`config.mk`:
```
export PLATFORM = ihp-sg13g2
export DESIGN_NAME = xt_hb_rw_arbiter_flat
export DESIGN_NICKNAME = d
export VERILOG_FILES = /design/src/rtl/xt_hb_rw_arbiter_if.sv /design/src/rtl/xt_hb_rw_arbiter.sv /design/src/flat_wrapper.sv
export SDC_FILE = /design/constraint.sdc
export NUM_CORES = 1
export LEC_CHECK = 0
export ABC_AREA = 1
export CAP_MARGIN = 20
export CORE_MARGIN = 22
export CORE_UTILIZATION = 55
export CTS_CLUSTER_SIZE = 4
export DETAILED_ROUTE_END_ITERATION = 16
export DONT_BUFFER_PORTS = 1
export PLACE_DENSITY = 0.79
export SLEW_MARGIN = 10
export SYNTH_ARGS = -nofsm -noshare
export SYNTH_HDL_FRONTEND = slang
export SYNTH_SLANG_ARGS = --single-unit
```
`constraint.sdc`:
```
create_clock -name clk -period 1.3 [get_ports clk]
set_input_delay 0.325 -clock clk [delete_from_list [all_inputs] [get_ports clk]]
set_output_delay 0.325 -clock clk [all_outputs]
set_load 0.02 [all_outputs]
```
`src/rtl/xt_hb_rw_arbiter_if.sv`:
```
// HB arbiter bus bundle: per-master read/write requests and finishes in, grants and status out.
// The slave modport is the arbiter side; the master modport is the requester/controller side.
interface xt_hb_rw_arbiter_if #(
    parameter int MASTER_NUM = 2
);
    logic [MASTER_NUM-1:0] read_req;
    logic [MASTER_NUM-1:0] write_req;
    logic                  read_finish;
    logic                  write_finish;
    logic [MASTER_NUM-1:0] read_grant;
    logic [MASTER_NUM-1:0] write_grant;
    logic                  read_busy;
    logic                  write_busy;
    logic                  read_timeout;
    logic                  write_timeout;

    modport master (
        output read_req, write_req, read_finish, write_finish,
        input  read_grant, write_grant, read_busy, write_busy, read_timeout, write_timeout
    );

    modport slave (
        input  read_req, write_req, read_finish, write_finish,
        output read_grant, write_grant, read_busy, write_busy, read_timeout, write_timeout
    );
endinterface

```
`src/rtl/xt_hb_rw_arbiter.sv`:
```
// Full-duplex round-robin HB arbiter: independent read/write channels with bounded bursts and a
// stall watchdog. Define XT_HB_ARB_CORE_PRIO_EN to give master 0 absolute priority and unbounded bursts.
module xt_hb_rw_arbiter #(
    parameter int MASTER_NUM = 2,
    parameter int MAX_HOLD   = 4,
    parameter int TIMEOUT    = 255
) (
    input logic              clk,
    input logic              rst_sync,
    xt_hb_rw_arbiter_if.slave bus
);
    localparam int unsigned MN = MASTER_NUM;
    localparam int PW = (MASTER_NUM > 1) ? $clog2(MASTER_NUM) : 1;
    localparam int HW = (MAX_HOLD > 1) ? $clog2(MAX_HOLD) : 1;
    localparam int WW = $clog2(TIMEOUT);

    typedef enum logic {IDLE, GRANT} state_t;

    logic [MASTER_NUM-1:0] req_c [2];
    logic                  fin_c [2];

    // Channel 0 is read, channel 1 is write; both run the same logic with no shared state.
    always_comb begin
        req_c[0] = bus.read_req;
        req_c[1] = bus.write_req;
        fin_c[0] = bus.read_finish;
        fin_c[1] = bus.write_finish;
    end

    for (genvar c = 0; c < 2; c++) begin : g_ch
        state_t                state_q;
        logic [MASTER_NUM-1:0] grant_q;
        logic [PW-1:0]         ptr_q;
        logic [PW-1:0]         gidx_q;
        logic [HW-1:0]         hcnt_q;
        logic [WW-1:0]         wcnt_q;
        logic                  timeout_q;

        logic [PW-1:0] sel;
        logic [PW-1:0] idx;
        logic          sel_vld;
        logic [PW-1:0] ptr_nxt;
        logic          req_g;
        logic          hold_more;
        logic          burst_more;
        logic          wd_expired;

        always_comb begin
            sel     = '0;
            idx     = '0;
            sel_vld = 1'b0;
            for (int unsigned i = 0; i < MN; i++) begin
                idx = PW'((32'(ptr_q) + i) % MN);
                if (!sel_vld && req_c[c][idx]) begin
                    sel     = idx;
                    sel_vld = 1'b1;
                end
            end
`ifdef XT_HB_ARB_CORE_PRIO_EN
            if (req_c[c][0]) begin
                sel     = '0;
                sel_vld = 1'b1;
            end
`endif
            ptr_nxt    = (32'(gidx_q) == MN - 1) ? '0 : gidx_q + 1'b1;
            req_g      = |(grant_q & req_c[c]);
            hold_more  = (32'(hcnt_q) + 1) < 32'(MAX_HOLD);
            wd_expired = (wcnt_q == WW'(TIMEOUT - 1));
`ifdef XT_HB_ARB_CORE_PRIO_EN
            burst_more = hold_more || (gidx_q == '0);
`else
            burst_more = hold_more;
`endif
        end

        always_ff @(posedge clk) begin
            if (rst_sync) begin
                state_q   <= IDLE;
                grant_q   <= '0;
                ptr_q     <= '0;
                gidx_q    <= '0;
                hcnt_q    <= '0;
                wcnt_q    <= '0;
                timeout_q <= 1'b0;
            end else begin
                timeout_q <= 1'b0;
                case (state_q)
                    IDLE: begin
                        if (sel_vld) begin
                            state_q <= GRANT;
                            grant_q <= MASTER_NUM'(1) << sel;
                            gidx_q  <= sel;
                            hcnt_q  <= '0;
                            wcnt_q  <= '0;
                        end
                    end
                    GRANT: begin
                        // A finish always beats the watchdog in the same cycle.
                        if (!fin_c[c] && wd_expired) begin
                            state_q   <= IDLE;
                            grant_q   <= '0;
                            ptr_q     <= '0;
                            timeout_q <= 1'b1;
                        end else if (fin_c[c]) begin
                            if (burst_more) begin
                                if (hold_more) hcnt_q <= hcnt_q + 1'b1;
                                wcnt_q <= '0;
                            end else begin
                                state_q <= IDLE;
                                grant_q <= '0;
                                ptr_q   <= ptr_nxt;
                            end
                        end else if (!req_g) begin
                            state_q <= IDLE;
                            grant_q <= '0;
                            ptr_q   <= ptr_nxt;
                        end else if (!wd_expired) begin
                            wcnt_q <= wcnt_q + 1'b1;
                        end
                    end
                    default: state_q <= IDLE;
                endcase
            end
        end
    end

    assign bus.read_grant    = g_ch[0].grant_q;
    assign bus.write_grant   = g_ch[1].grant_q;
    assign bus.read_busy     = (g_ch[0].state_q == GRANT);
    assign bus.write_busy    = (g_ch[1].state_q == GRANT);
    assign bus.read_timeout  = g_ch[0].timeout_q;
    assign bus.write_timeout = g_ch[1].timeout_q;
endmodule

```
`src/flat_wrapper.sv`:
```
// flat-port wrapper written by rule: the top's interface ports become plain ports
module xt_hb_rw_arbiter_flat 
#(
    parameter int MASTER_NUM = 2,
    parameter int MAX_HOLD   = 4,
    parameter int TIMEOUT    = 255
)
  (clk, rst_sync, bus_read_req, bus_write_req, bus_read_finish, bus_write_finish, bus_read_grant, bus_write_grant, bus_read_busy, bus_write_busy, bus_read_timeout, bus_write_timeout);
  xt_hb_rw_arbiter_if #(.MASTER_NUM(MASTER_NUM)) bus_i ();
  input logic clk;
  input logic rst_sync;
  input wire logic [$bits(bus_i.read_req)-1:0] bus_read_req;
  input wire logic [$bits(bus_i.write_req)-1:0] bus_write_req;
  input wire logic [$bits(bus_i.read_finish)-1:0] bus_read_finish;
  input wire logic [$bits(bus_i.write_finish)-1:0] bus_write_finish;
  output wire logic [$bits(bus_i.read_grant)-1:0] bus_read_grant;
  output wire logic [$bits(bus_i.write_grant)-1:0] bus_write_grant;
  output wire logic [$bits(bus_i.read_busy)-1:0] bus_read_busy;
  output wire logic [$bits(bus_i.write_busy)-1:0] bus_write_busy;
  output wire logic [$bits(bus_i.read_timeout)-1:0] bus_read_timeout;
  output wire logic [$bits(bus_i.write_timeout)-1:0] bus_write_timeout;
  assign bus_i.read_req = bus_read_req;
  assign bus_i.write_req = bus_write_req;
  assign bus_i.read_finish = bus_read_finish;
  assign bus_i.write_finish = bus_write_finish;
  assign bus_read_grant = bus_i.read_grant;
  assign bus_write_grant = bus_i.write_grant;
  assign bus_read_busy = bus_i.read_busy;
  assign bus_write_busy = bus_i.write_busy;
  assign bus_read_timeout = bus_i.read_timeout;
  assign bus_write_timeout = bus_i.write_timeout;
  xt_hb_rw_arbiter #(.MASTER_NUM(MASTER_NUM), .MAX_HOLD(MAX_HOLD), .TIMEOUT(TIMEOUT)) u_core (.clk(clk), .rst_sync(rst_sync), .bus(bus_i));
endmodule
```
==> impl_results.md, run 1 <==
- Final hold slack: 0.151 ns
- Seq/Total Area, Yosys: 47.3%
- Clk Latency, worst-skew pair: 0.23 ns
- CTS tree: built
- Initial core utilization: 56.7%
- Share of cells above drive strength 1: 9.00%
- Post-synth top cells: 49 x nand2_1, 32 x dfrbpq_1, 32 x nor2_1
- Mapped Cells: 245
- Worst Tran Pin Value: 0.200 ns
- DRC: 0
- Worst min path class: in2reg
- Max Freq: 0.866 GHz
- # Taps: 0
- Fin nets: 299
- Pin count of the biggest net entering global routing: 26
- Hold_buf cts: 0
- IO Port Bufs: 0
- Yosys warns: 1
- CTS Buffer Depth: 2
- Cts bufs inserted: 9
- Drt first pass iters: 4
- Crit path top cell by count: inv_1
- Setup TNS: 0 ns
- Top Ports: 16
- Die area: 14800 µm²
- Fin crit share: 88.8%
- Die Width: 122 µm
- Pins Over Slew Limit: 0
- Global route overflow: 0
- Pleak: 142 nW
- Count of final hold-check violations: 0
- Die height: 122 µm
- Vias: 1597
- Setup violators final: 0
- Buf/Inv on CP: 3
- Vias in the first global route: 1559
- CP Capture Type: flop
- Resize count post-CTS: 0
- Total wire length: 5.16 mm
- Layout area overhead: 11.6%
- Top-count cell post-synth: nand2_1
- Startpoint types: flop
- Arr. time, crit path: 1.26 ns
- Flop and latch count out of synthesis: 32
- FP Rows: 20
- Post-CTS setup buffers: 0
- Initial DRC Count: 60
- Vias per cell: 5.53
- DP HPWL: 3.90 mm
- VDD IR max: 5290 µV
- CP Cell Sequence: inv_1 > a21oi_2 > inv_1 > nor2_1 > inv_2 > nand2_2 > nand2_1 > a21oi_1
- Worst Setup Path Type: reg2reg
- Min setup slack post-route: 0.145 ns
- Unrepaired setup endpoints after global routing: no
- Root buf cell: buf_4
- CP max FO: 8
- Routed wire per std cell: 17.9 µm
- CP max stage cell: dfrbpq_1
- Ant diodes: 0
- DRT antenna net count: 0
- Ys flop type: dfrbpq_1
- Status: finished clean
- Clock sinks: 32
- Max-fanout violation count: 0
- Synthesized area per cell: 13.5 µm²
- H-tree depth: 3
- Initial antenna violation count: 0
- CTS clk-pin slew, worst paths: 0.04 ns
- Slew HR: 92.0%
- Core Area: 5840 µm²
- Gpl congestion: 0.467
- PwrDens: 562 nW/µm²
- Area of the mapped netlist: 3310 µm²
- Gr usage total: 5.50%
- Post-synth top area cell: dfrbpq_1
- Post-synth top area share: 47.3%
- CP max stage delay: 0.22 ns
- Post-synth cell types: 22
- Fin crit period: 1.15 ns
- DP Worst Slack: 0.126 ns
- Required time worst endpoint: 1.40 ns
- Clock skew: 0.00677 ns
- Max Cap Viol: 0
- Kind of cell adding the most delay to the critical path: simple AND/OR/NAND/NOR gates
- Synth area leaders: dfrbpq_1 47%, nand2_1 11%, a21oi_1 8.5%
- First-pass GRT wire length: 8.68 mm
-- worst register-to-register path: stages, from the launching register on --
cell and delay, ns:
dfrbpq_1 0.22, inv_1 0.11, a21oi_2 0.11, inv_1 0.07
nor2_1 0.14, inv_2 0.12, nand2_2 0.12, nand2_1 0.07
a21oi_1 0.08
-- cells by family (layout without fill, tap and decap cells) --
logic type	Yosys count	after routing	share of synthesized area [%]
AO/OA/AOI/OAI	38	38	10.6
XOR/XNOR	2	2	0.877
buffers and inverters	31	44	5.37
flip-flops	32	32	47.3
other	1	32	0.219
AND/OR/NAND/NOR	141	141	35.6
-- metrics by stage --
stage	std cells	util [%]	power (W)	cell area, µm²
3_5_place_dp	280	61.0	0.00161	3570
5_1_grt	289	63.3	0.00216	3700
3_3_place_gp	280	61.0	0.00161	3570
2_1_floorplan	276	-	0.00157	3540
4_1_cts	289	63.3	0.00209	3700
6_report	289	63.3	0.00208	3700
-- per-layer routing --
| metal | vias to the layer above | wire [µm] | track usage [%] |
|---|---|---|---|
| Metal4 | 0 | 153 | 0 |
| Metal5 | - | 0 | 0 |
| Metal1 | 876 | - | - |
| Metal3 | 38 | 2100 | 7.77 |
| Metal2 | 683 | 2910 | 15.2 |
-- state kept, by name, indices dropped and copies added, names as in the netlist --
name / count
u_core.g_ch.gidx_q: 2
u_core.g_ch.ptr_q: 2
u_core.bus.read_busy: 1
u_core.g_ch.wcnt_q: 16
u_core.bus.write_busy: 1
u_core.bus.write_grant: 2
u_core.bus.read_grant: 2
u_core.g_ch.hcnt_q: 4
u_core.bus.write_timeout: 1
u_core.bus.read_timeout: 1
-- power breakdown --
group / switching (W) / internal, W
Combinational: 0.000122 / 0.0000560
Clock: 0.000227 / 0.000252
Sequential: 0.0000300 / 0.00139
-- layout make-up --
type | instances | area (µm²)
repair buffers | 7 | 50.8
inverters | 28 | 156
multi-input cells | 181 | 1560
clock buffers | 9 | 131
tie cells | 32 | 232
flip-flops and latches | 32 | 1570
fillers | 317 | 2150
-- worst paths after layout --
path,cells past startpoint,end,slack [ns],start
min reg2reg,2,u_core.g_ch[0].hcnt_q[1],0.30,u_core.g_ch[0].hcnt_q[1]
min,1,u_core.g_ch[1].ptr_q,0.15,rst_sync
max reg2reg,8,u_core.g_ch[1].wcnt_q[7],0.15,u_core.bus.write_busy
max,8,u_core.g_ch[1].wcnt_q[7],0.15,u_core.bus.write_busy
-- layout by cell type (no fill, tap or decap) --
master     n
nor2_2     3
nor2b_1    6
nand3_1   18
and2_1     2
nand4_1    3
nor3_2     1
dfrbpq_1  32
nand2_1   49
tiehi     32
xnor2_1    2
nor3_1    13
o21ai_1    6
nand2b_1   2
nand2_2    9
inv_2      2
nor2_1    32
buf_4      9
nand3b_1   2
a21oi_2    1
a21oi_1   31
nand2b_2   1
inv_1     26
buf_1      7
Power figures use the tool's default switching activity.
==> run 2, diff against run 1 <==
GPL_TIMING_DRIVEN = 0   (was unset)
==> impl_results.md, run 2 (synthesis results as in run 1) <==
- Status: finished clean
- Pin count of the biggest net entering global routing: 9 (-65%)
- Core Area: 5840 µm² (unchanged)
- Clk Latency, worst-skew pair: 0.22 ns (about the same)
- Largest regs: u_core.g_ch.wcnt_q: 16 flops, u_core.g_ch.hcnt_q: 4 flops
- Most flop-heavy register: u_core.g_ch.wcnt_q
- Total wire length: 5.79 mm (+12%)
- CP Cell Sequence: nand2_1 > nor2_2 > nand3_1 > nand2_2 > nand2_2 > buf_2 > nand2_2 > buf_4 > nand2_1 > a21oi_1
- Max reg flops: 16 (unchanged)
- Pleak: 142 nW (about the same)
- Worst Setup Path Type: reg2reg
- IO Port Bufs: 0 (unchanged)
- Initial antenna violation count: 0 (unchanged)
- Unrepaired setup endpoints after global routing: no
- CP Capture Type: flop
- H-tree depth: 3 (unchanged)
- Critical Path Source: u_core.g_ch[0].wcnt_q[3]
- VDD IR max: 5650 µV (+6.7%)
- DP Area: 3570 µm² (unchanged)
- Total power: 0.00210 W (+0.92%)
- Max-fanout violation count: 0 (unchanged)
- Vias in the first global route: 1577 (+1.2%)
- Clock skew: 0.00300 ns (-0.00377 ns)
- Most frequent cells in the layout: 49 x nand2_1, 32 x nor2_1, 32 x tiehi, 31 x dfrbpq_1, 30 x a21oi_1
- Worst r2r dst: u_core.g_ch[0].wcnt_q[7]
- Fin nets: 301 (+0.67%)
- DRT antenna net count: 0 (unchanged)
- Hold EP: u_core.bus.write_timeout
- Design area: 3730 µm² (+0.93%)
- Ant diodes: 0 (unchanged)
- Global route overflow: 0 (unchanged)
- Fin crit share: 93.5% (+4.7 points)
- R2R setup slack: 0.08 ns (-0.06 ns)
- Die area: 14800 µm² (unchanged)
- Count of final hold-check violations: 0 (unchanged)
- CTS tree: built
- Root buf cell: buf_4
- Vias: 1622 (+1.6%)
- Crit path top cell by count: nand2_2
- Initial core utilization: 56.7% (unchanged)
- FP Rows: 20 (unchanged)
- CTS Buffer Depth: 2 (unchanged)
- Max Cap Viol: 0 (unchanged)
- Vias per cell: 5.57 (+0.87%)
- Pins Over Slew Limit: 0 (unchanged)
- Required time worst endpoint: 1.38 ns (-0.02 ns)
- Share of cells above drive strength 1: 11.0% (+2.0 points)
- CTS clk-pin slew, worst paths: 0.04 ns (about the same)
- Layout area overhead: 12.7%
- Cts bufs inserted: 9 (unchanged)
- Hold_sp: bus_write_finish
- Worst Tran Pin Value: 0.214 ns (+0.0138 ns)
- CP max FO: 8 (unchanged)
- Most common cell after layout, fill and taps aside: nand2_1
- DP HPWL: 4.34 mm (+11%)
- Setup violators final: 0 (unchanged)
- Startpoint types: flop
- Fin crit period: 1.22 ns (+0.0606 ns)
- Routed wire per std cell: 19.9 µm (+11%)
- DRC: 0 (unchanged)
- Die Width: 122 µm (unchanged)
- WHS Path Cells: 3 (+2)
- Hold_buf cts: 0 (unchanged)
- Drt first pass iters: 4 (unchanged)
- Buf/Inv on CP: 2 (-1)
- Max Freq: 0.823 GHz (-5.0%)
- Slew HR: 91.5% (-0.55 points)
- Gr usage total: 6.09% (+0.59 points)
- First-pass GRT wire length: 9.59 mm (+11%)
- Worst min path class: in2reg
- CP max stage delay: 0.23 ns (about the same)
- FF-to-FF Start: u_core.g_ch[0].wcnt_q[3]
- Gpl congestion: 0.470 (+0.64%)
- Reg2Reg Depth: 10 (+2)
- PwrDens: 562 nW/µm² (about the same)
- Arr. time, crit path: 1.30 ns (+0.04 ns)
- Die height: 122 µm (unchanged)
- Clock sinks: 32 (unchanged)
- Kind of cell adding the most delay to the critical path: simple AND/OR/NAND/NOR gates
- Initial DRC Count: 70 (+17%)
- CP max stage cell: dfrbpq_1
- Top Ports: 16 (unchanged)
- # Taps: 0 (unchanged)
run 2: changes by cell type in the layout (fill, tap and decap cells not counted), sizes merged:
cell	change
buf	+2
run 2: final cells by class:
type	instances	area, µm²
Fill cell	318	2110
Sequential cell	32	1570
Multi-Input combinational cell	181	1560
Tie cell	32	232
Inverter	28	160
Clock buffer	9	131
Timing Repair Buffer	6	52.6
Buffer	3	21.8
run 2: stage by stage:
stage	hold slack [ns]	instances	TNS, ns	setup WS [ns]	util, %
global route	0.269	291	0	0.000239	63.9
floorplan	0.270	276	0	0.238	-
detailed placement	0.288	280	-0.909	-0.139	61.0
finish	0.273	291	0	0.0847	63.9
global placement	0.281	276	0	0.0679	60.5
CTS	0.292	289	0	0.0128	63.3
run 2: worst max-delay path by stage:
| stage | slack [ns] | cells after the start | end |
|---|---|---|---|
| 2_1_floorplan | 0.24 | 9 | u_core.g_ch[0].wcnt_q[0] |
| 3_3_place_gp | 0.07 | 8 | u_core.g_ch[1].wcnt_q[3] |
| 3_5_place_dp | -0.14 | 11 | u_core.g_ch[0].wcnt_q[0] |
| 4_1_cts | 0.01 | 7 | u_core.g_ch[0].wcnt_q[7] |
| 5_1_grt | 0.0002 | 10 | u_core.g_ch[0].wcnt_q[5] |
| 6_report | 0.08 | 10 | u_core.g_ch[0].wcnt_q[7] |
run 2: tightest hold or removal path, cell delays in order:
cell and delay [ns]:
nor3_2 0.02, nand3_1 0.06, nor3_1 0.04
run 2: metal layers:
metal   vias to the layer above  wire length (µm)  track usage [%]
Metal2                      711              3350             16.9
Metal1                      875                 -                -
Metal3                       36              2290             8.54
Metal4                        0               145                0
Metal5                        -                 0                0
run 2: power by group:
| group | internal (W) | total, W | switching (W) |
|---|---|---|---|
| logic | 0.0000586 | 0.000190 | 0.000131 |
| registers | 0.00139 | 0.00143 | 0.0000381 |
| clock network | 0.000253 | 0.000478 | 0.000225 |
run 2: repair_timing:
| item | CTS | global route |
|---|---|---|
| setup buffers | 0 | 2 |
| pin swaps | 0 | 2 |
| setup endpoints to repair | 7 | 14 |
| resized for setup | 2 | 5 |
==> run 3, diff against run 2 <==
CORE_UTILIZATION = 60   (was 55)
PLACE_DENSITY = 0.85   (was 0.79)
RECOVER_POWER = 50   (was unset)
==> impl_results.md, run 3 (synthesis results as in run 1) <==
- Max-fanout violation count: 0 (unchanged)
- Most frequent cells in the layout: 49 x nand2_1, 32 x nor2_1, 32 x tiehi, 30 x a21oi_1, 28 x dfrbpq_1
- CP max stage delay: 0.21 ns (-0.02 ns)
- Setup violators final: 0 (unchanged)
- PwrDens: 559 nW/µm² (-0.50%)
- CTS tree: built
- First-pass GRT wire length: 9.38 mm (-2.2%)
- DRT antenna net count: 0 (unchanged)
- Clock sinks: 32 (unchanged)
- DP Area: 3570 µm² (unchanged)
- Sequential power share: 68.5% (+0.3 points)
- H-tree depth: 3 (unchanged)
- Max Freq: 0.826 GHz (+0.33%)
- Crit path top cell by count: nand2_2
- Ant diodes: 0 (unchanged)
- Total wire length: 5.76 mm (-0.47%)
- DRC: 0 (unchanged)
- Worst min path class: in2reg
- Startpoint types: flop
- CP Cell Sequence: nand2_2 > nor2_2 > nand3_1 > nand2_2 > nand2_2 > buf_4 > nand2_2 > buf_4 > nand2_1 > a21oi_1
- Drt first pass iters: 4 (unchanged)
- CTS clk-pin slew, worst paths: 0.04 ns (about the same)
- Vias in the first global route: 1594 (+1.1%)
- Routed wire per std cell: 19.8 µm (-0.47%)
- Share of cells above drive strength 1: 11.7% (+0.69 points)
- Top Ports: 16 (unchanged)
- Pleak: 108 nW (-24%)
- Die height: 118 µm (-2.7%)
- CP max stage cell: dfrbpq_2
- Worst Setup Path Type: reg2reg
- Max reg flops: 16 (unchanged)
- Core Area: 5310 µm² (-9.1%)
- Total power: 0.00209 W (-0.41%)
- CP max FO: 8 (unchanged)
- Routed Metal3 length: 2.23 mm (-2.6%)
- Comb power frac: 9.2% (+0.2 points)
- Initial DRC Count: 83 (+19%)
- Vias: 1660 (+2.3%)
- Cts bufs inserted: 9 (unchanged)
- Hold_buf cts: 0 (unchanged)
- Die Width: 118 µm (-2.7%)
- Initial antenna violation count: 0 (unchanged)
- Required time worst endpoint: 1.39 ns (about the same)
- Max Cap Viol: 0 (unchanged)
- Fin crit period: 1.21 ns (-0.00398 ns)
- Layout area overhead: 12.8% (about the same)
- VDD IR max: 14500 µV (+160%)
- Gr usage total: 6.16% (+0.071 points)
- Count of final hold-check violations: 0 (unchanged)
- CTS Buffer Depth: 2 (unchanged)
- DP HPWL: 4.25 mm (-2.0%)
- CP Capture Type: flop
- Root buf cell: buf_4
- Design area: 3730 µm² (about the same)
- FP Rows: 19 (-5.0%)
- Clk Latency, worst-skew pair: 0.22 ns (about the same)
- Global route overflow: 0 (unchanged)
- # Taps: 0 (unchanged)
- Pin count of the biggest net entering global routing: 9 (unchanged)
- Most flop-heavy register: u_core.g_ch.wcnt_q
- Worst Tran Pin Value: 0.221 ns (+0.00779 ns)
- Sw frac: 18.4% (-0.40 points)
- DR WL Metal4: 315 µm (+120%)
- DRT Metal2 WL: 3.22 mm (-4.1%)
- Initial core utilization: 62.4% (+5.7 points)
- Most common cell after layout, fill and taps aside: nand2_1
- Internal power: 0.00170 W (about the same)
- IO Port Bufs: 0 (unchanged)
- Largest regs: u_core.g_ch.wcnt_q: 16 flops, u_core.g_ch.hcnt_q: 4 flops
- Part of the power in the clock network: 22.3% (-0.5 points)
- Vias per cell: 5.70 (+2.3%)
- Gpl congestion: 0.492 (+4.7%)
- Pins Over Slew Limit: 0 (unchanged)
- Arr. time, crit path: 1.30 ns (about the same)
- Fin crit share: 93.2% (-0.31 points)
- Psw: 0.000384 W (-2.5%)
- Die area: 14000 µm² (-5.4%)
- Status: finished clean
- Clock skew: 0.00440 ns (+0.00140 ns)
- Slew HR: 91.2% (-0.31 points)
- Fin nets: 301 (unchanged)
- R2R setup slack: 0.09 ns (about the same)
-- run 3: cell types whose count changed in the layout (fill, tap and decap cells not counted) --
cell / change
buf_2: -1
buf_4: +1
dfrbpq_2: +3
nor3_1: +1
nor3_2: -1
dfrbpq_1: -3
-- run 3: per-layer routing --
| layer | GRT usage (%) | vias to the layer above | share of wire [%] |
|---|---|---|---|
| Metal1 | - | 878 | - |
| Metal2 | 16.9 | 730 | 56 |
| Metal3 | 8.33 | 52 | 39 |
| Metal4 | 0.549 | 0 | 5.5 |
| Metal5 | 0 | - | 0 |
-- run 3: path summary, 6_finish.rpt --
kind                                  from                        to  cells after the start
setup / recovery  u_core.g_ch[0].wcnt_q[4]  u_core.g_ch[0].wcnt_q[5]                     10
hold / removal             bus_read_req[1]     u_core.g_ch[0].gidx_q                      4
setup reg to reg  u_core.g_ch[0].wcnt_q[4]  u_core.g_ch[0].wcnt_q[5]                     10
hold reg to reg   u_core.g_ch[1].hcnt_q[1]  u_core.g_ch[1].hcnt_q[1]                      2
-- run 3: per-stage QoR --
| stage | setup TNS, ns | utilization, % | setup WS [ns] | hold slack [ns] | std cells |
|---|---|---|---|---|---|
| floorplan | 0 | - | 0.238 | 0.270 | 276 |
| finish | 0 | 70.3 | 0.0887 | 0.295 | 291 |
| detailed placement | -1.09 | 67.2 | -0.161 | 0.288 | 280 |
| CTS | 0 | 69.8 | 0.0338 | 0.281 | 289 |
| global route | -0.00114 | 70.3 | -0.00114 | 0.298 | 291 |
| global placement | 0 | 66.6 | 0.0772 | 0.281 | 276 |
-- run 3: power groups by stage --
stage               combinational (W)  clock [W]  sequential (W)
floorplan                    0.000135          0         0.00143
CTS                          0.000181   0.000481         0.00143
detailed placement           0.000178          0         0.00144
global route                 0.000217   0.000517         0.00143
global placement             0.000167          0         0.00144
finish                       0.000191   0.000467         0.00143
-- run 3: area by class of cell --
cell class              count  area (µm²)
repair buffers              6        58.1
inverters                  28         160
flip-flops and latches     32        1570
clock buffers               9         131
tie cells                  32         232
plain buffers               3        21.8
fillers                   269        1570
multi-input cells         181        1560
-- run 3: timing repair --
| item | 4_1_cts | 5_1_grt |
|---|---|---|
| gates resized for setup | 3 | 8 |
| pin swaps | 0 | 2 |
| endpoints found under the setup margin | 7 | 14 |
| setup buffers | 0 | 2 |
-- run 3: critical path: cells and delay by family (launching register included) --
kind | cells | cell delay (ns)
simple gates | 7 | 0.56
buf+inv | 2 | 0.25
compound gates | 1 | 0.07
flops | 1 | 0.21
